<file path="src/rtl/ifft_4_stream.sv">
// ifft_4_stream
// Streaming 4-point inverse DFT for the OFDM transmit path. One symbol of
// four frequency-domain bins (X0..X3, in arrival order) is collected, run
// through a two-stage radix-4 butterfly and emitted as four time-domain
// samples (n = 0..3). No 1/N scaling is applied here.
//
// Handshake: a transfer happens on any rising edge where valid & ready are
// both high. s_ready and m_valid are decoded from the FSM state alone and
// never look at s_valid or m_ready; data must be held while valid is high
// and ready is low.
//
// Ports:
//   clk      rising-edge clock
//   rst      synchronous active-high reset
//   s_valid  input bin valid
//   s_ready  block accepts an input bin (COLLECT state only)
//   s_re     input bin real part, signed IW bits
//   s_im     input bin imaginary part, signed IW bits
//   m_valid  output sample valid (EMIT state only)
//   m_ready  downstream accepts the output sample
//   m_re     output sample real part, signed OW bits
//   m_im     output sample imaginary part, signed OW bits
//   m_last   marks sample n = 3 of each symbol
module ifft_4_stream #(
  parameter int IW = 8,
  parameter int OW = IW + 2
) (
  input  logic          clk,
  input  logic          rst,
  input  logic          s_valid,
  output logic          s_ready,
  input  logic [IW-1:0] s_re,
  input  logic [IW-1:0] s_im,
  output logic          m_valid,
  input  logic          m_ready,
  output logic [OW-1:0] m_re,
  output logic [OW-1:0] m_im,
  output logic          m_last
);

  typedef enum logic [1:0] {
    COLLECT = 2'd0,
    STAGE1  = 2'd1,
    STAGE2  = 2'd2,
    EMIT    = 2'd3
  } state_t;

  state_t state, state_nxt;

  logic [1:0] in_cnt;
  logic [1:0] out_cnt;
  logic       in_xfer;
  logic       out_xfer;

  // Captured bins: slot 0 = A = X0 ... slot 3 = D = X3.
  logic signed [IW-1:0] slot_re [4];
  logic signed [IW-1:0] slot_im [4];

  // First butterfly stage, one bit of growth.
  logic signed [IW:0] s_ac_re, s_ac_im, s_bd_re, s_bd_im;
  logic signed [IW:0] d_ac_re, d_ac_im, d_bd_re, d_bd_im;

  // Final results, two bits of growth: full precision, cannot overflow.
  logic signed [IW+1:0] x_re [4];
  logic signed [IW+1:0] x_im [4];

  assign s_ready  = (state == COLLECT);
  assign m_valid  = (state == EMIT);
  assign in_xfer  = s_valid & s_ready;
  assign out_xfer = m_valid & m_ready;

  // ---------------------------------------------------------------- FSM
  always_ff @(posedge clk) begin
    if (rst) state <= COLLECT;
    else     state <= state_nxt;
  end

  always_comb begin
    state_nxt = state;
    case (state)
      COLLECT: if (in_xfer && in_cnt == 2'd3) state_nxt = STAGE1;
      STAGE1:  state_nxt = STAGE2;
      STAGE2:  state_nxt = EMIT;
      EMIT:    if (out_xfer && out_cnt == 2'd3) state_nxt = COLLECT;
      default: state_nxt = COLLECT;
    endcase
  end

  // ----------------------------------------------------------- counters
  // Both counters are 2 bits wide, so the 3 -> 0 wrap is the natural
  // overflow of the increment.
  always_ff @(posedge clk) begin
    if (rst) begin
      in_cnt  <= 2'd0;
      out_cnt <= 2'd0;
    end else begin
      if (in_xfer) in_cnt <= in_cnt + 2'd1;
      if (state == STAGE2)  out_cnt <= 2'd0;
      else if (out_xfer)    out_cnt <= out_cnt + 2'd1;
    end
  end

  // ------------------------------------------------------------ capture
  always_ff @(posedge clk) begin
    if (rst) begin
      for (int i = 0; i < 4; i++) begin
        slot_re[i] <= '0;
        slot_im[i] <= '0;
      end
    end else if (in_xfer) begin
      slot_re[in_cnt] <= s_re;
      slot_im[in_cnt] <= s_im;
    end
  end

  // ------------------------------------------------------------ stage 1
  always_ff @(posedge clk) begin
    if (rst) begin
      s_ac_re <= '0; s_ac_im <= '0; s_bd_re <= '0; s_bd_im <= '0;
      d_ac_re <= '0; d_ac_im <= '0; d_bd_re <= '0; d_bd_im <= '0;
    end else if (state == STAGE1) begin
      s_ac_re <= (IW+1)'(slot_re[0]) + (IW+1)'(slot_re[2]);
      s_ac_im <= (IW+1)'(slot_im[0]) + (IW+1)'(slot_im[2]);
      s_bd_re <= (IW+1)'(slot_re[1]) + (IW+1)'(slot_re[3]);
      s_bd_im <= (IW+1)'(slot_im[1]) + (IW+1)'(slot_im[3]);
      d_ac_re <= (IW+1)'(slot_re[0]) - (IW+1)'(slot_re[2]);
      d_ac_im <= (IW+1)'(slot_im[0]) - (IW+1)'(slot_im[2]);
      d_bd_re <= (IW+1)'(slot_re[1]) - (IW+1)'(slot_re[3]);
      d_bd_im <= (IW+1)'(slot_im[1]) - (IW+1)'(slot_im[3]);
    end
  end

  // ------------------------------------------------------------ stage 2
  // Inverse transform twiddles are +j for n = 1 and -j for n = 3, so the
  // odd outputs combine dAC with dBD rotated by +/-90 degrees.
  always_ff @(posedge clk) begin
    if (rst) begin
      for (int i = 0; i < 4; i++) begin
        x_re[i] <= '0;
        x_im[i] <= '0;
      end
    end else if (state == STAGE2) begin
      x_re[0] <= (IW+2)'(s_ac_re) + (IW+2)'(s_bd_re);
      x_im[0] <= (IW+2)'(s_ac_im) + (IW+2)'(s_bd_im);
      x_re[1] <= (IW+2)'(d_ac_re) - (IW+2)'(d_bd_im);
      x_im[1] <= (IW+2)'(d_ac_im) + (IW+2)'(d_bd_re);
      x_re[2] <= (IW+2)'(s_ac_re) - (IW+2)'(s_bd_re);
      x_im[2] <= (IW+2)'(s_ac_im) - (IW+2)'(s_bd_im);
      x_re[3] <= (IW+2)'(d_ac_re) + (IW+2)'(d_bd_im);
      x_im[3] <= (IW+2)'(d_ac_im) - (IW+2)'(d_bd_re);
    end
  end

  // ------------------------------------------------------------- output
  // Results are signed, so the size cast sign-extends to OW.
  assign m_re   = OW'(x_re[out_cnt]);
  assign m_im   = OW'(x_im[out_cnt]);
  assign m_last = m_valid && (out_cnt == 2'd3);

endmodule

</file>
<file path="config.mk">
export PLATFORM = asap7
export DESIGN_NAME = ifft_4_stream
export DESIGN_NICKNAME = d
export VERILOG_FILES = /design/src/rtl/ifft_4_stream.sv
export SDC_FILE = /design/constraint.sdc
export NUM_CORES = 1
export LEC_CHECK = 0
export BUFFER_PORTS_ARGS = -buffer_cell BUFx2_ASAP7_75t_R
export CAP_MARGIN = 30
export CELL_PAD_IN_SITES_DETAIL_PLACEMENT = 1
export CELL_PAD_IN_SITES_GLOBAL_PLACEMENT = 1
export CORE_UTILIZATION = 50
export CORNER = TC
export CTS_BUF_LIST = BUFx16f_ASAP7_75t_R
export CTS_CLUSTER_SIZE = 40
export DETAILED_ROUTE_END_ITERATION = 8
export PLACE_DENSITY_LB_ADDON = 0.1
export SYNTH_ARGS = -nofsm -noshare
export SYNTH_HDL_FRONTEND = slang
export SYNTH_SLANG_ARGS = --single-unit
</file>
<file path="constraint.sdc">
# times in ps, capacitances in fF
create_clock -name clk -period 810 [get_ports clk]
set_input_delay 162 -clock clk [delete_from_list [all_inputs] [get_ports clk]]
set_output_delay 162 -clock clk [all_outputs]
set_load 0.5 [all_outputs]
</file>
<file path="asap7_excerpts/config.mk">
# From asap7/config.mk (excerpt)
# The design's config.mk overrides what is set with ?=.
export DONT_USE_CELLS          = *x1p*_ASAP7* *xp*_ASAP7*
export DONT_USE_CELLS          += SDF* ICG*
export IO_PLACER_H             ?= M4
export IO_PLACER_V             ?= M5
export MIN_ROUTING_LAYER       ?= M2
export MIN_CLK_ROUTING_LAYER   ?= M4
export MAX_ROUTING_LAYER       ?= M7
</file>
<file path="asap7_excerpts/tech.lef">
# From asap7/lef/asap7_tech_1x_201209.lef (excerpt)
LAYER M1
  TYPE ROUTING ;
  DIRECTION VERTICAL ;
  PITCH 0.036 ;
  WIDTH 0.018 ;
END M1
LAYER M2
  TYPE ROUTING ;
  DIRECTION HORIZONTAL ;
  WIDTH 0.018 ;
  PITCH 0.045 0.036 ;
END M2
LAYER M3
  TYPE ROUTING ;
  DIRECTION VERTICAL ;
  PITCH 0.036 ;
  WIDTH 0.018 ;
END M3
LAYER M4
  TYPE ROUTING ;
  DIRECTION HORIZONTAL ;
  PITCH 0.048 ;
  WIDTH 0.024 ;
END M4
LAYER M5
  TYPE ROUTING ;
  DIRECTION VERTICAL ;
  PITCH 0.048 ;
  WIDTH 0.024 ;
END M5
LAYER M6
  TYPE ROUTING ;
  DIRECTION HORIZONTAL ;
  PITCH 0.064 ;
  WIDTH 0.032 ;
END M6
LAYER M7
  TYPE ROUTING ;
  DIRECTION VERTICAL ;
  PITCH 0.064 ;
  WIDTH 0.032 ;
  TYPE ROUTING ;
  DIRECTION VERTICAL ;
END M7
# From asap7/lef/asap7sc7p5t_28_R_1x_220121a.lef (excerpt)
SITE asap7sc7p5t
  CLASS CORE ;
  SIZE 0.054 BY 0.270 ;
END asap7sc7p5t
</file>
<file path="asap7_excerpts/setRC.tcl">
# From asap7/setRC.tcl (excerpt)
# kohm/um and fF/um, for estimates until the routed wires are extracted.
set_layer_rc -layer M2 -resistance 4.62311E-02 -capacitance 1.84542E-01
set_layer_rc -layer M3 -resistance 3.63251E-02 -capacitance 1.53955E-01
set_layer_rc -layer M4 -resistance 2.03083E-02 -capacitance 1.89434E-01
set_layer_rc -layer M5 -resistance 1.93005E-02 -capacitance 1.71593E-01
set_layer_rc -layer M6 -resistance 1.18619E-02 -capacitance 1.76146E-01
set_layer_rc -layer M7 -resistance 1.25311E-02 -capacitance 1.47030E-01
set_wire_rc -signal -resistance 3.23151E-02 -capacitance 1.73323E-01
set_wire_rc -clock -resistance 5.13971E-02 -capacitance 1.44549E-01
</file>
<file path="asap7_excerpts/cells.lib">
/* An excerpt, not the whole library; the values are those that the flow read. Cells: for some kinds
   of gate, the type with the most total area after synthesis of the first run. It also covers part
   of the worst setup path after synthesis of the first run. Delay tables are given for some arcs of
   that path, cut to the rows and columns near its slews and loads. Of an arc's conditions, only
   those that set its delay on the path are kept. Further tables are examples, with their first few
   index points only. All files have the units and conditions of the first. Everything else is left
   out. */
/* asap7/lib/NLDM/asap7sc7p5t_INVBUF_RVT_TT_nldm_220122.lib.gz */
library (asap7sc7p5t_INVBUF_RVT_TT_nldm_211120) {
  delay_model : table_lookup;
  capacitive_load_unit (1,ff);
  leakage_power_unit : "1pW";
  time_unit : "1ps";
  voltage_unit : "1V";
  nom_temperature : 25;
  nom_voltage : 0.7;
  operating_conditions (PVT_0P7V_25C) {
    process : 1;
    temperature : 25;
    voltage : 0.7;
  }
  lu_table_template (delay_template_7x7_x1) {
    variable_1 : input_net_transition;
    variable_2 : total_output_net_capacitance;
  }
  cell (INVx1_ASAP7_75t_R) {
    area : 0.04374;
    pin (Y) {
      direction : output;
      function : "!A";
      timing () {
        related_pin : "A";
        timing_sense : negative_unate;
        timing_type : combinational;
        cell_fall (delay_template_7x7_x1) {
          index_1 ("20, 40");
          index_2 ("0.72, 1.44, 2.88");
          values ( \
            "10.1061, 13.3743, 18.4017", \
            "13.269, 17.8226, 24.5832" \
          );
        }
      }
    }
    pin (A) {
      direction : input;
      capacitance : 0.619928;
      rise_capacitance : 0.619928;
      fall_capacitance : 0.619647;
    }
  }
}
/* asap7/lib/NLDM/asap7sc7p5t_OA_RVT_TT_nldm_211120.lib.gz */
library (asap7sc7p5t_OA_RVT_TT_nldm_211120) {
  lu_table_template (delay_template_7x7_x1) {
    variable_1 : input_net_transition;
    variable_2 : total_output_net_capacitance;
  }
  cell (OA211x2_ASAP7_75t_R) {
    area : 0.11664;
    leakage_power () {
      value : 158.446;
    }
    pin (Y) {
      direction : output;
      function : "(A1 * B * C) + (A2 * B * C)";
      timing () {
        related_pin : "B";
        timing_sense : positive_unate;
        timing_type : combinational;
        when : "(A1 * A2 * C)";
        cell_fall (delay_template_7x7_x1) {
          index_1 ("5, 10");
          index_2 ("1.44, 2.88");
          values ( \
            "35.09, 39.0991", \
            "36.8354, 40.8781" \
          );
        }
      }
    }
    pin (A1) {
      direction : input;
      capacitance : 0.488092;
      rise_capacitance : 0.483123;
      fall_capacitance : 0.488092;
    }
    pin (A2) {
      direction : input;
      capacitance : 0.516908;
      rise_capacitance : 0.516651;
      fall_capacitance : 0.516908;
    }
    pin (B) {
      direction : input;
      capacitance : 0.393812;
      rise_capacitance : 0.393812;
      fall_capacitance : 0.387549;
    }
    pin (C) {
      direction : input;
      capacitance : 0.404454;
      rise_capacitance : 0.404454;
      fall_capacitance : 0.395856;
    }
  }
}
/* asap7/lib/NLDM/asap7sc7p5t_SEQ_RVT_TT_nldm_220123.lib */
library (asap7sc7p5t_SEQ_RVT_TT_nldm_220123) {
  lu_table_template (delay_template_7x7) {
    variable_1 : input_net_transition;
    variable_2 : total_output_net_capacitance;
  }
  power_lut_template (passive_power_template_7x1) {
    variable_1 : input_transition_time;
  }
  cell (DFFHQNx1_ASAP7_75t_R) {
    area : 0.2916;
    leakage_power () {
      value : 229.737;
    }
    pin (QN) {
      direction : output;
      function : "IQN";
      timing () {
        related_pin : "CLK";
        timing_sense : non_unate;
        timing_type : rising_edge;
        cell_rise (delay_template_7x7) {
          index_1 ("5, 10, 20");
          index_2 ("2.88, 5.76, 11.52");
          values ( \
            "59.6949, 73.0025, 96.6372", \
            "61.4278, 74.7336, 98.3684", \
            "64.6866, 77.9935, 101.628" \
          );
        }
      }
    }
    pin (CLK) {
      direction : input;
      capacitance : 0.474736;
      rise_capacitance : 0.474467;
      fall_capacitance : 0.474736;
      internal_power () {
        when : "(!D * !QN)";
        fall_power (passive_power_template_7x1) {
          index_1 ("5, 10, 20");
          values ( \
            "0.573837, 0.570405, 0.564506" \
          );
        }
      }
    }
    pin (D) {
      direction : input;
      capacitance : 0.558822;
      rise_capacitance : 0.558822;
      fall_capacitance : 0.555706;
    }
    ff (IQN,IQNN) {
      clocked_on : "CLK";
      next_state : "!D";
    }
  }
}
/* asap7/lib/NLDM/asap7sc7p5t_SIMPLE_RVT_TT_nldm_211120.lib.gz */
library (asap7sc7p5t_SIMPLE_RVT_TT_nldm_211120) {
  lu_table_template (delay_template_7x7_x1) {
    variable_1 : input_net_transition;
    variable_2 : total_output_net_capacitance;
  }
  cell (AND2x2_ASAP7_75t_R) {
    area : 0.08748;
    pin (Y) {
      direction : output;
      function : "(A * B)";
      timing () {
        related_pin : "B";
        timing_sense : positive_unate;
        timing_type : combinational;
        cell_fall (delay_template_7x7_x1) {
          index_1 ("10, 20");
          index_2 ("1.44, 2.88");
          values ( \
            "20.6979, 23.8095", \
            "24.3725, 27.4639" \
          );
        }
      }
    }
    pin (A) {
      direction : input;
      capacitance : 0.483326;
      rise_capacitance : 0.483326;
      fall_capacitance : 0.470103;
    }
    pin (B) {
      direction : input;
      capacitance : 0.526322;
      rise_capacitance : 0.526025;
      fall_capacitance : 0.526322;
    }
  }
  cell (FAx1_ASAP7_75t_R) {
    area : 0.20412;
    pin (CON) {
      direction : output;
      function : "(!A * !B) + (!A * !CI) + (!B * !CI)";
    }
    pin (SN) {
      direction : output;
      function : "(A * B * !CI) + (A * !B * CI) + (!A * B * CI) + (!A * !B * !CI)";
      timing () {
        related_pin : "CON";
        timing_sense : negative_unate;
        timing_type : combinational_fall;
        when : "(A * B * !CI)";
        cell_fall (delay_template_7x7_x1) {
          index_1 ("20, 40, 80, 160");
          index_2 ("0.72, 1.44, 2.88");
          values ( \
            "14.0135, 17.6039, 24.0146", \
            "18.2866, 23.1746, 31.0126", \
            "23.8213, 30.5483, 41.0534", \
            "30.8099, 39.9598, 54.6252" \
          );
        }
      }
    }
    pin (A) {
      direction : input;
      capacitance : 1.82696;
      rise_capacitance : 1.82329;
      fall_capacitance : 1.82696;
    }
    pin (B) {
      direction : input;
      capacitance : 1.99671;
      rise_capacitance : 1.99586;
      fall_capacitance : 1.99671;
    }
    pin (CI) {
      direction : input;
      capacitance : 1.49446;
      rise_capacitance : 1.4923;
      fall_capacitance : 1.49446;
    }
  }
  cell (MAJx2_ASAP7_75t_R) {
    area : 0.13122;
    leakage_power () {
      value : 196.641;
    }
    pin (Y) {
      direction : output;
      function : "(A * B) + (A * C) + (B * C)";
    }
    pin (A) {
      direction : input;
      capacitance : 0.597618;
      rise_capacitance : 0.597254;
      fall_capacitance : 0.597618;
    }
    pin (B) {
      direction : input;
      capacitance : 1.12771;
      rise_capacitance : 1.11877;
      fall_capacitance : 1.12771;
    }
    pin (C) {
      direction : input;
      capacitance : 0.95901;
      rise_capacitance : 0.95901;
      fall_capacitance : 0.958178;
    }
  }
  cell (OR3x1_ASAP7_75t_R) {
    area : 0.08748;
    pin (Y) {
      direction : output;
      function : "(A) + (B) + (C)";
      timing () {
        related_pin : "C";
        timing_sense : positive_unate;
        timing_type : combinational;
        cell_fall (delay_template_7x7_x1) {
          index_1 ("10, 20, 40");
          index_2 ("0.72, 1.44");
          values ( \
            "29.074, 32.6708", \
            "31.1625, 34.7543", \
            "34.8504, 38.4776" \
          );
        }
      }
    }
    pin (A) {
      direction : input;
      capacitance : 0.591509;
      rise_capacitance : 0.591509;
      fall_capacitance : 0.589412;
    }
    pin (B) {
      direction : input;
      capacitance : 0.553062;
      rise_capacitance : 0.541743;
      fall_capacitance : 0.553062;
    }
    pin (C) {
      direction : input;
      capacitance : 0.553348;
      rise_capacitance : 0.540973;
      fall_capacitance : 0.553348;
    }
  }
  cell (XNOR2x2_ASAP7_75t_R) {
    area : 0.16038;
    leakage_power () {
      value : 236.537;
    }
    pin (Y) {
      direction : output;
      function : "(A * B) + (!A * !B)";
    }
    pin (A) {
      direction : input;
      capacitance : 0.972655;
      rise_capacitance : 0.968393;
      fall_capacitance : 0.972655;
    }
    pin (B) {
      direction : input;
      capacitance : 0.940348;
      rise_capacitance : 0.940348;
      fall_capacitance : 0.83577;
    }
  }
}
</file>
# Cells and area after synthesis of the first run, for the excerpt's cell types
# synth_cell_usage
cell_type,n,area_um2
DFFHQNx1,216,62.986
MAJx2,104,13.647
XNOR2x2,71,11.387
OA211x2,83,9.681
INVx1,167,7.305
FAx1,34,6.940
AND2x2,45,3.937
OR3x1,22,1.925
other types (33),737,80.321
total,1479,198.128

# Cell delays on the worst setup path before layout of the first run
# No wires, ideal clock.
# synth_path_start
kind,reg-to-reg
launch_clock_arrival_ps,0.0
# synth_arcs
cell_type,arc,edges,in_slew_ps,load_fF,cell_delay_ps
DFFHQNx1,CLK->QN,rise->rise,0.0,3.20,59.4
INVx1,A->Y,rise->fall,39.7,0.90,14.4
AND2x2,B->Y,fall->fall,15.6,1.49,22.9
FAx1,CI->CON,fall->rise,11.1,0.62,19.6
INVx1,A->Y,rise->fall,39.4,2.45,22.4
FAx1,CI->CON,fall->rise,25.2,0.62,23.9
INVx1,A->Y,rise->fall,36.0,1.93,19.1
MAJx2,C->Y,fall->fall,21.3,0.96,30.8
MAJx2,C->Y,fall->fall,10.7,1.88,30.0
MAJx2,C->Y,fall->fall,13.9,0.96,28.6
MAJx2,C->Y,fall->fall,10.9,1.49,29.1
FAx1,CI->CON,fall->rise,13.0,0.99,23.2
FAx1,CON->SN,rise->fall,40.9,0.55,17.3
OR3x1,C->Y,fall->fall,26.0,0.39,30.6
OA211x2,B->Y,fall->fall,9.9,0.56,34.3
# synth_capture
t_arrival_ps,405.6
required_time_ps,803.2
slack_ps,397.6

==> metrics list, run 1 <==
* Routed len/inst: 2.57 µm
- Setup repair after global routing missed its margin: false
- Post-CTS setup-driven buffer insertion count: 0
- The synthesized netlist devotes 10.8% of its cell area to simple gates.
- By area the synthesized netlist is led by DFFHQNx1 32%, MAJx2 6.9%, XNOR2x2 5.7%.
- WP data required: 648 ps
- Cell breakdown of the critical path: INVx1 > OA211x2 > AO21x1 > BUFx2
- Transition time at the pin with the least slew margin: 258 ps
- Hold-fix buffers, CTS: 0
- Most common cell in the netlist: DFFHQNx1
- Endpoint type of the worst setup path: output pin
* Data arrival time of the critical path: 418 ps
- Clock tree from TritonCTS: done
- The commonest cells after synthesis are 216 x DFFHQNx1, 167 x INVx1, 104 x MAJx2, 97 x AO21x1, 86 x BUFx2.
- Counting along the longest clock path gives a buffer depth of 3.
* Total power consumption of the routed design: 0.750 mW
- Type of origin of the critical path: flip-flop
- Fraction of M4 tracks used by global routing: 1.31%
- Boundary pin count: 43
* Setup CP Type: reg -> out
- After global routing the overflow that remains totals 0.
* Antenna diodes: 0
* Xor-xnor portion of the synthesized cell area: 10.1%
- Clock transition at the register clock pins on the worst setup and hold paths after CTS: 17 ps
- Synthesis produced a netlist with a net count of 1,533.
- Number of buffers inserted by port buffering: 42
- Maximum vdd ir drop: 1760 µV
- Critical Path Slowest Stage Cell: DFFHQNx1
* Max incr delay on CP: 123 ps
- FF+latch count, synth: 216
- Initial core utilization: 50.6%
* Number of buffer and inverter stages on the critical path: 2
* TritonCTS sink count: 216
- Clock tree synthesis selected as its root buffer the cell BUFx16f.
* Synthesized-area fraction occupied by adder cells: 10.4%
- Num CTS Buffers: 15
- First-pass GRT wire length: 6250 µm
- Setup total negative slack on the finished layout was measured at 0 ps.
* Area share of the largest cell type after synthesis: 31.8%
- After floorplanning, the core was divided into 73 placement rows.
- At the end of routability-driven placement, the weighted congestion stood at 0.569.
* Post-route DRC violation count: 0
- The number of pins exceeding their max-slew limit in the final report was 0.
- Worst-case register-to-register setup slack: 268 ps
- The post-route netlist has 40.8% of its cells at a drive strength greater than 1.
- Half-perimeter wire length of the detailed placement result: 3110 µm
- Type of the tightest min-delay check: reg -> reg
* Max-capacitance violation count: 0
- The number of gates resized after CTS was 0.
- Share of the clock period used by the worst path after layout: 71.7%
* M3 GRT Util: 18.3%
- The first TritonRoute pass finished after 4 iterations.
* Die boundary width: 21.9 µm
- Synthesis instantiated 41 different standard cells from the library.
- For this run, the number of Yosys warnings is 1.
- For this run, the leading register cell type out of synthesis is DFFHQNx1.
- The worst register-to-register path has a depth of 6.
- The run finished with clean final reports.
* Layout overhead on the synthesized area: 2.54%
* Total leakage power: 206 nW
- Aggregate routed wire length: 4070 µm
- Summing the areas of all compound-gate instances in the mapped netlist gives 28.1% of the synthesized area.
- Instance count along the most critical hold path: 1
- The worst pin sits at a relative slew slack of 19.3%.
- The floorplan step defined a die boundary enclosing 480 µm².
- The hold violation total from the final report came to 0.
- The share of the Yosys chip area taken by registers is 31.8%.
- For the final database, setup skew stands at 7.50 ps.
- In this run the power density over the cells is 3690 mW/mm².
- Routed vias/inst: 7.96
* Layout fillers: 2,508
* Clock period minus worst slack: 580 ps
- Die Height: 21.9 µm
- Largest driver fanout on the critical path: 23
- A synthesized cell averages 0.134 µm².
- End of the worst hold path: x_im[3][8]$_SDFFCE_PN0P_
- Antenna viol nets, final: 0
- RR Endpoint: x_im[2][5]$_SDFFCE_PN0P_
- Global routing consumed, on the M2 layer, 28.2% of the routing resources.
* Start point of the worst min-delay path: x_im[3][8]$_SDFFCE_PN0P_
* Number of global-route vias before repair: 11,300
* Netlist area before placement: 198 µm²
* Maximum number of pins on one net before global-route repair: 46
- In this run, the number of DRC markers left after iteration 0 of detailed routing was 344.
- The worst register-to-register path begins at state[0]$_SDFFE_PP0P_.
* Largest delay contributor family on the critical path: flip-flops
- Largest family of logic cells by synthesized area: compound AO/OA/AOI/OAI gates
- For this block, the via count after detailed routing is 12,631.
* Area of the core: 392 µm²
- NumNets Final: 1,486
* Total global routing track utilization: 10.1%
- The layer flagged by global routing as most heavily used is M2.
* Gate count of the mapped netlist: 1,479
* Count of final setup violators: 0
- In this run the number of H-tree levels came out at 1.
* Clock latency of the later-clocked register in the worst-skew pair: 71 ps
* Area leader, netlist: DFFHQNx1
- Fraction of synthesis flops using an asynchronous set or reset pin: 0%
* Maximum clock frequency: 1720 MHz
worst max-delay path by stage:
| stage | start | endpoint | slack (ps) | depth (start not counted) |
|---|---|---|---|---|
| 2_1_floorplan | slot_im[3][0]$_DFFE_PP_ | d_bd_im[7]$_SDFFE_PP0P_ | 398 | 13 |
| 3_5_place_dp | rst | x_im[3][5]$_SDFFCE_PN0P_ | 214 | 9 |
| 5_1_grt | flip-flop | m_re[3] | 206 | 4 |
| 6_report | flip-flop | m_im[9] | 230 | 4 |
| 3_3_place_gp | rst | x_im[3][5]$_SDFFCE_PN0P_ | 217 | 9 |
| 4_1_cts | flip-flop | m_im[9] | 226 | 4 |
routing by layer:
metal	wire (µm)	vias up
M6	0	0
M7	0	-
M5	67	0
M4	207	40
M1	-	4910
M3	1820	422
M2	1970	7259
flip-flops by register name, summed over array words and instances (netlist names), named ones only:
| signal | cells |
|---|---|
| d_ac_im | 8 |
| d_bd_im | 9 |
| state | 2 |
| s_bd_im | 8 |
| s_bd_re | 8 |
| s_ac_im | 9 |
| s_ac_re | 9 |
| d_ac_re | 8 |
| x_im | 38 |
| slot_re | 32 |
| x_re | 38 |
| d_bd_re | 9 |
| out_cnt | 2 |
| slot_im | 32 |
| in_cnt | 2 |
cells in the final DEF, fill, tap and decap left out, drive strengths merged, types with 11 or more instances in the layout:
master  synthesis  layout
OA22           12      12
OR4            11      11
AND3           15      15
FA             34      34
AO22           55      55
OAI22          35      35
DFFHQN        216     216
MAJ           104     104
XOR2           51      51
AO21           97      97
OR3            22      22
BUF           118      70
NAND2          77      77
AO221          18      18
NOR2           27      27
OR2            22      22
AND2           45      45
OA21           77      77
XNOR2          74      74
OA211          83      83
OAI21          56      56
INV           175     183
kinds of logic (layout without fill, tap and decap cells):
group	count (synthesis)	count (layout)
buffers and inverters	293	254
DFF	216	216
adders and majority gates	138	138
and+or+nand+nor	235	235
xor gates and xnor gates	125	125
AOI/OAI and AO/OA	472	472
area by class of cell:
type	count	area [µm²]	area share (%)
inverters	175	7.80	3.84
clock inverters	9	1.08	0.531
well taps	146	4.26	2.10
multi-input cells	970	118	58.0
flip-flops and latches	216	63.0	31.0
clock buffers	16	5.13	2.53
repair buffers	54	4.11	2.02
per-stage QoR:
stage	util [%]	cells	worst slack, ps	hold slack [ps]	instance area (µm²)
CTS	51.9	1586	226	53.2	203
global placement	50.3	1561	217	52.5	197
finish	51.9	1586	230	53.3	203
global route	51.9	1586	206	54.2	203
detailed placement	50.3	1561	214	53.2	197
floorplan	-	1479	398	50.9	198
where the power goes:
group	switching, mW	internal [mW]	leakage (nW)
sequential	0.0203	0.333	47.6
combinational	0.0616	0.0666	149
clock	0.125	0.142	9.20
total	0.207	0.542	206
Power figures use the tool's default switching activity.
==> inputs of run 2 (changes only) <==
==> constraint.sdc (replaced) <==
# times in ps, capacitances in fF
create_clock -name clk -period 550 [get_ports clk]
set_input_delay 110 -clock clk [delete_from_list [all_inputs] [get_ports clk]]
set_output_delay 110 -clock clk [all_outputs]
set_load 0.5 [all_outputs]
==> run 2 against run 1 <==
Sequential share of layout area decreased by 0.18 points. Largest cell class unchanged. Critical path type is now reg -> reg. Critical path depth increased by 9. Combinational power increased by 48%. Final cell count increased by 0.50%. Final area increased by 0.58%.
==> metrics list, run 2 (same netlist as run 1, synthesis figures left out) <==
* Aggregate routed wire length: 4150 µm
* Setup WS pre-CTS: 117 ps
- STA puts the critical path data arrival time at 503 ps.
* Run status: finished clean
* Power density over the cells: 5450 mW/mm²
* Count of cells resized by post-cts repair: 0
- Total global routing track utilization: 10.2%
- Die area: 480 µm²
- Routed vias/inst: 8.02
- Timing would allow up to 2270 MHz.
* Internal Pwr Total: 0.811 mW
- Clock-pin slew was measured on the worst setup and hold paths at 16 ps.
- The number of antenna diodes in the final layout is 0.
- Share of the clock period used by the worst path after layout: 80.1%
- No sink is reached through more buffers than the 3 on the longest clock path.
- Endpoint type of the worst setup path: flip-flop
- Transition time at the pin with the least slew margin: 193 ps
- The core region is 392 µm².
* Hold-fix buffers, CTS: 0
- Max-cap violations in this run came to 0.
- For this run the aggregate overflow at the end of global routing stands at 0.
- Total placed cells including tap cells: 1,567
- IR analysis of the VDD net gives a maximum drop of 2260 µV.
* Total leakage power: 208 nW
- Initial core utilization: 50.6%
* Switching power as a share of total power: 27.3%
- Sw power: 0.304 mW
* TritonCTS sink count: 216
- Setup violations remaining at the end of the flow were counted as 0.
- Setup CP Type: reg -> reg
- Routed len/inst: 2.60 µm
* Number of pins exceeding their max-slew limit in the final report: 0
- Pre-antenna DRT Iters: 4
- Clock tree from TritonCTS: done
- Total via count in the routed design: 12,776
- Across all register-to-register paths, the minimum setup slack is 109 ps.
- Antenna viol nets, final: 0
- Critical path's most frequent cell: MAJx2
- For this run, design rule violations remaining after detail routing come to 0.
- For this design, the slowest cell found on the critical path is DFFHQNx1.
- Setup clock skew after layout: 6.89 ps
* Num CTS Buffers: 15
- Subtracting the final worst setup slack from the clock period gives 441 ps.
* Number of global-route vias before repair: 11,469
* Layout fillers: 2,518
- Summing all non-filler instances in the final layout gives an area of 204 µm².
- Die boundary width: 21.9 µm
- Post-CTS setup-driven buffer insertion count: 0
- First-pass GRT wire length: 6330 µm
* Final Hold Fails: 0
- Maximum number of pins on one net before global-route repair: 73
* Cell area after placement: 198 µm²
* Commonest cells after routing, fill and taps aside: 215 x DFFHQNx1, 169 x INVx1, 104 x MAJx2, 96 x AO21x1, 83 x OA211x2
- CTS built an H-tree with a depth of 1.
- Die Height: 21.9 µm
* Number of non-filler instances in the completed layout: 1,594
* Portion of total power attributed to combinational logic: 17.1%
* Boundary pin count: 43
- Regs by FF count: x_im x38, x_re x38
* Clock share of power: 36.2%
* Cell row count: 73
- Headroom to the max-slew limit: 39.8%
* Type of origin of the critical path: flip-flop
- Type of the tightest min-delay check: reg -> reg
* Cell breakdown of the critical path: INVx1 > AND2x2 > FAx1 > INVx1 > FAx1 > INVx1 > MAJx2 > MAJx2 > MAJx2 > MAJx2 > FAx1 > OR3x1 > OA211x2
- Max incr delay on CP: 66 ps
- Final worst-path setup slack: 109 ps
- Buffers placed on the I/O ports in this run total 42.
- Half-perimeter wire length of the detailed placement result: 3170 µm
* Sequential Power Share: 46.7%
- Setup repair after global routing left no endpoint under its margin.
- WP data required: 612 ps
- In this run the worst path has a maximum fanout of 4.
- Leaving out fill and tap cells, the most frequent cell in the layout is DFFHQNx1.
* Layout overhead on the synthesized area: 3.13%
* Root cell of the clock tree: BUFx16f
- Final core utilization: 52.2%
- Gp weighted congestion: 0.597
- Total Negative Setup Slacks: 0 ps
- For this run, the post-layout net count is 1,493.
- Initial drt markers: 392
- Clock latency of the later-clocked register in the worst-skew pair: 71 ps
* Ratio of cells with drive above 1 in the final layout: 41.0%
run 2: changes by cell type in the layout (fill, tap and decap cells not counted), moves of 2 or more:
cell / change
INVx1: +2
BUFx6f: +3
INVx6: -2
BUFx16f: +2
BUFx3: +3
run 2: layer usage:
metal  track usage (%)  wire (µm)  up-vias  share of wire (%)
M2                27.4       1930     7365                 47
M6                   0          0        0                  0
M1                   -          -     4924                  -
M7                   0          0        -                  0
M5                1.05         51        0                1.2
M3                19.7       1930      452                 47
M4                1.34        236       35                5.7
run 2: path summary, 6_finish.rpt:
kind,to,from,depth (start not counted)
setup / recovery,d_bd_im[7]$_SDFFE_PP0P_,slot_im[3][0]$_DFFE_PP_,13
hold / removal,x_re[3][9]$_SDFFCE_PN0P_,x_re[3][9]$_SDFFCE_PN0P_,1
setup reg to reg,d_bd_im[7]$_SDFFE_PP0P_,slot_im[3][0]$_DFFE_PP_,13
hold reg to reg,x_re[3][9]$_SDFFCE_PN0P_,x_re[3][9]$_SDFFCE_PN0P_,1
run 2: per-stage QoR:
| stage | hold WS [ps] | power, mW |
|---|---|---|
| after floorplan | 50.9 | 0.706 |
| after global placement | 52.7 | 0.724 |
| after detailed placement | 52.7 | 0.727 |
| after CTS | 52.7 | 1.12 |
| after global routing | 53.8 | 1.14 |
| final | 52.6 | 1.11 |
run 2: layout make-up:
cell class	instances	area, µm²	area share [%]
clock buffer	17	5.45	2.67
clock inverter	9	0.919	0.450
inverter	175	7.80	3.82
multi-input combinational	970	118	57.6
sequential	216	63.0	30.8
tap	146	4.26	2.08
timing repair buffer	61	5.13	2.51
run 2: worst max-delay path, delay by kind of cell, from the launching register on:
kind | cells | cell delay (ps)
fa+ha+maj | 7 | 210
flops | 1 | 66
buf+inv | 3 | 62
simple gates | 2 | 56
compound gates | 1 | 36
run 2: power by group through the flow:
stage                     combinational, mW  sequential, mW  clock (mW)
after global routing                  0.199           0.521       0.422
after floorplan                       0.185           0.521           0
final                                 0.190           0.520       0.404
after detailed placement              0.191           0.536           0
after global placement                0.189           0.535           0
after CTS                             0.191           0.521       0.408
==> inputs of run 3 (changes only) <==
--- a/config.mk
+++ b/config.mk
@@ -5,6 +5,7 @@
 export SDC_FILE = /design/constraint.sdc
 export NUM_CORES = 1
 export LEC_CHECK = 0
+export ABC_AREA = 1
 export BUFFER_PORTS_ARGS = -buffer_cell BUFx2_ASAP7_75t_R
 export CAP_MARGIN = 30
 export CELL_PAD_IN_SITES_DETAIL_PLACEMENT = 1
==> constraint.sdc (replaced) <==
# times in ps, capacitances in fF
create_clock -name clk -period 410 [get_ports clk]
set_input_delay 82 -clock clk [delete_from_list [all_inputs] [get_ports clk]]
set_output_delay 82 -clock clk [all_outputs]
set_load 0.5 [all_outputs]
==> run 3 against run 2 <==
Sequential power is 28% higher. Final area is 3.6% lower. Sequential cell count stayed put. Clock power is 23% higher. Hold slack worse by 15 ps. Register-to-register slack worse by 74 ps. Fmax is 17% higher. Final cell count is 2.4% higher. First-iteration DRC count is 38% lower. Highest routed layer unchanged.
==> metrics list, run 3 <==
* Layout overhead on the synthesized area: 4.73%
* Post-Syn Nets: 1,533
* Clock latency of the later-clocked register in the worst-skew pair: 68 ps
- In this run the power density over the cells is 6960 mW/mm².
- Once the clock tree was built, the resizer swapped 0 gates to a different size.
- Num CTS Buffers: 14
- Using the TritonRoute via totals, the vias-per-cell ratio works out to 7.45.
- Timing would allow up to 2670 MHz.
- Hold-fix buffers, CTS: 0
- Netlist area before placement: 188 µm²
- Antenna viol nets, final: 0
- The commonest cells after synthesis are 217 x INVx1, 216 x DFFHQNx1, 157 x AO21x1, 110 x NOR2x1, 97 x NAND2x1.
- Setup violations remaining at the end of the flow were counted as 0.
- The floorplan has 71 rows.
- Data arrival time of the critical path: 424 ps
- Setup clock skew after layout: 6.30 ps
* Clock tree from TritonCTS: done
- Fraction of synthesis flops using an asynchronous set or reset pin: 0%
- Before antenna repair, the detailed router went through 4 iterations.
- WP data required: 459 ps
* Most frequent standard cell in the layout excluding fill and tap cells: INVx1
- In this run the worst path has a maximum fanout of 7.
- FF+latch count, synth: 216
* NumNets Final: 1,537
* Overflow left after global routing: 0
- The count of buffers added on input and output ports is 42.
- Gate count of the mapped netlist: 1,479
- Total via count in the routed design: 12,164
- Clock period minus worst slack: 375 ps
- Counting every sink on the clock net gives 216.
- Type of the tightest min-delay check: in -> reg
* Total global routing track utilization: 10.5%
- The top cell type by area accounts for 33.5% of the synthesized area.
- Regs by FF count: x_im x38, x_re x38
- Number of global-route vias before repair: 11,286
- After layout, the design draws a total of 1.37 mW.
* First-pass GRT wire length: 6190 µm
* Post-CTS setup-driven buffer insertion count: 0
- Max incr delay on CP: 80 ps
- Headroom to the max-slew limit: 47.2%
* Run status: finished clean
- In this run the deepest clock path goes through 3 buffers.
- The critical path contains buffers and inverters numbering 2 combined.
- The region available for standard cell placement spans 371 µm².
- Setup repair after global routing missed its margin: false
- Commonest cells after routing, fill and taps aside: 218 x INVx1, 216 x DFFHQNx1, 156 x AO21x1, 110 x NOR2x1, 97 x NAND2x1
- Die area: 458 µm²
- Largest delay contributor family on the critical path: adder cells
- Number of pins exceeding their max-slew limit in the final report: 0
* Total Negative Setup Slacks: 0 ps
- Maximum vdd ir drop: 3260 µV
- Proportion of synthesized chip area in sequential cells: 33.5%
- Type of origin of the critical path: flip-flop
- Clock-pin slew was measured on the worst setup and hold paths at 17 ps.
* Share of the clock period used by the worst path after layout: 91.5%
- In this run the number of H-tree levels came out at 1.
* Endpoint type of the worst setup path: flip-flop
- Die boundary width: 21.4 µm
- The average instance in the mapped netlist occupies 0.127 µm².
- In the routed design, unresolved DRC markers number 0.
* Boundary pin count: 43
* Total leakage power: 195 nW
- The synthesized netlist contains 34 unique library cells.
* Setup CP Type: reg -> reg
* Aggregate routed wire length: 3970 µm
* Area leader, netlist: DFFHQNx1
* Routed len/inst: 2.43 µm
- Gp weighted congestion: 0.590
- Clock tree synthesis selected as its root buffer the cell BUFx16f.
- Die Height: 21.4 µm
- Initial core utilization: 50.7%
* Maximum number of pins on one net before global-route repair: 74
* Half-perimeter wire length of the detailed placement result: 3090 µm
* Initial drt markers: 242
- The most used flip-flop cell after synthesis is DFFHQNx1.
- The hold violation total from the final report was 0.
* Ratio of cells with drive above 1 in the final layout: 27.2%
- Final worst-path setup slack: 34.9 ps
- Cell breakdown of the critical path: INVx1 > NOR2x2 > FAx1 > INVx1 > MAJx2 > OAI21x1 > AO21x1 > AOI21x1 > OAI21x1 > FAx1 > OAI22x1
- Worst-case register-to-register setup slack: 35 ps
- By instance count, the leading cell after synthesis is INVx1.
* Count of synthesis-stage warnings from yosys: 1
- Max-capacitance violation count: 0
* Setup WS pre-CTS: 38.1 ps
* Critical Path Slowest Stage Cell: DFFHQNx1
- The layout has 2,485 filler cells.
* Cell types with the largest area share after synthesis: DFFHQNx1 33%, AO21x1 7.3%, XOR2x2 5.9%
- Antenna diodes: 0
- For the pin with the worst max-slew slack, the measured transition is 169 ps.
[run 3: cell types whose count changed in the layout (fill, tap and decap cells not counted), moves of 12 or more]
cell     change
MAJx2       -89
OA211x2     -74
INVx1       +49
AO21x1      +60
INVx2       +12
AO221x1     -18
NOR2x1      +83
XOR2x2      +18
XNOR2x2     -45
AO32x1      +17
AOI21x1     +64
OR3x1       -17
NAND2x1     +21
[run 3: layout make-up]
| class | instances | area, µm² | share of cell area [%] |
|---|---|---|---|
| Inverter | 234 | 10.5 | 5.33 |
| Clock inverter | 9 | 1.09 | 0.555 |
| Sequential cell | 216 | 63.0 | 32.0 |
| Multi-Input combinational cell | 962 | 109 | 55.3 |
| Timing Repair Buffer | 55 | 4.43 | 2.25 |
| Tap cell | 142 | 4.14 | 2.10 |
| Clock buffer | 15 | 4.81 | 2.44 |
[run 3: logic make-up (layout without fill, tap and decap cells)]
group | after synthesis | after routing | share of synthesized area [%]
AOI/OAI and AO/OA | 526 | 526 | 31.1
DFF | 216 | 216 | 33.5
and+or+nand+nor | 292 | 292 | 14.0
xor gates and xnor gates | 95 | 95 | 8.10
adders and majority gates | 49 | 49 | 4.74
buffers and inverters | 301 | 313 | 8.56
[run 3: worst paths after layout]
| check | from | endpoint | cells after the start |
|---|---|---|---|
| max reg2reg | s_ac_im[0]$_SDFFE_PP0P_ | x_im[3][8]$_SDFFCE_PN0P_ | 11 |
| min reg2reg | x_im[3][5]$_SDFFCE_PN0P_ | x_im[3][5]$_SDFFCE_PN0P_ | 1 |
| min | s_re[0] | slot_re[3][0]$_DFFE_PP_ | 2 |
| max | s_ac_im[0]$_SDFFE_PP0P_ | x_im[3][8]$_SDFFCE_PN0P_ | 11 |
[run 3: per-layer routing]
layer | vias up | track usage, % | wire (µm)
M7 | - | 0 | 0
M1 | 4816 | - | -
M2 | 6951 | 28.2 | 1880
M4 | 35 | 1.37 | 211
M5 | 0 | 1.10 | 42
M6 | 0 | 0 | 0
M3 | 362 | 20.2 | 1840
[run 3: worst register-to-register path: stages, from the launching register on]
cell	delay [ps]
DFFHQNx1	80
INVx1	30
NOR2x2	18
FAx1	36
INVx1	17
MAJx2	31
OAI21x1	16
AO21x1	26
AOI21x1	13
OAI21x1	18
FAx1	53
OAI22x1	20
[run 3: metrics by stage]
stage	hold WS, ps	cells	util (%)	instance area, µm²
after CTS	35.2	1633	53.1	197
after global routing	35.9	1633	53.1	197
after global placement	52.3	1609	51.5	191
final	37.9	1633	53.1	197
after floorplan	50.4	1479	-	188
after detailed placement	52.2	1609	51.5	191
[run 3: report_power, final]
group          switching, mW  internal (mW)
clock network          0.234          0.262
logic                  0.117         0.0956
registers             0.0176          0.646
total                  0.368           1.00
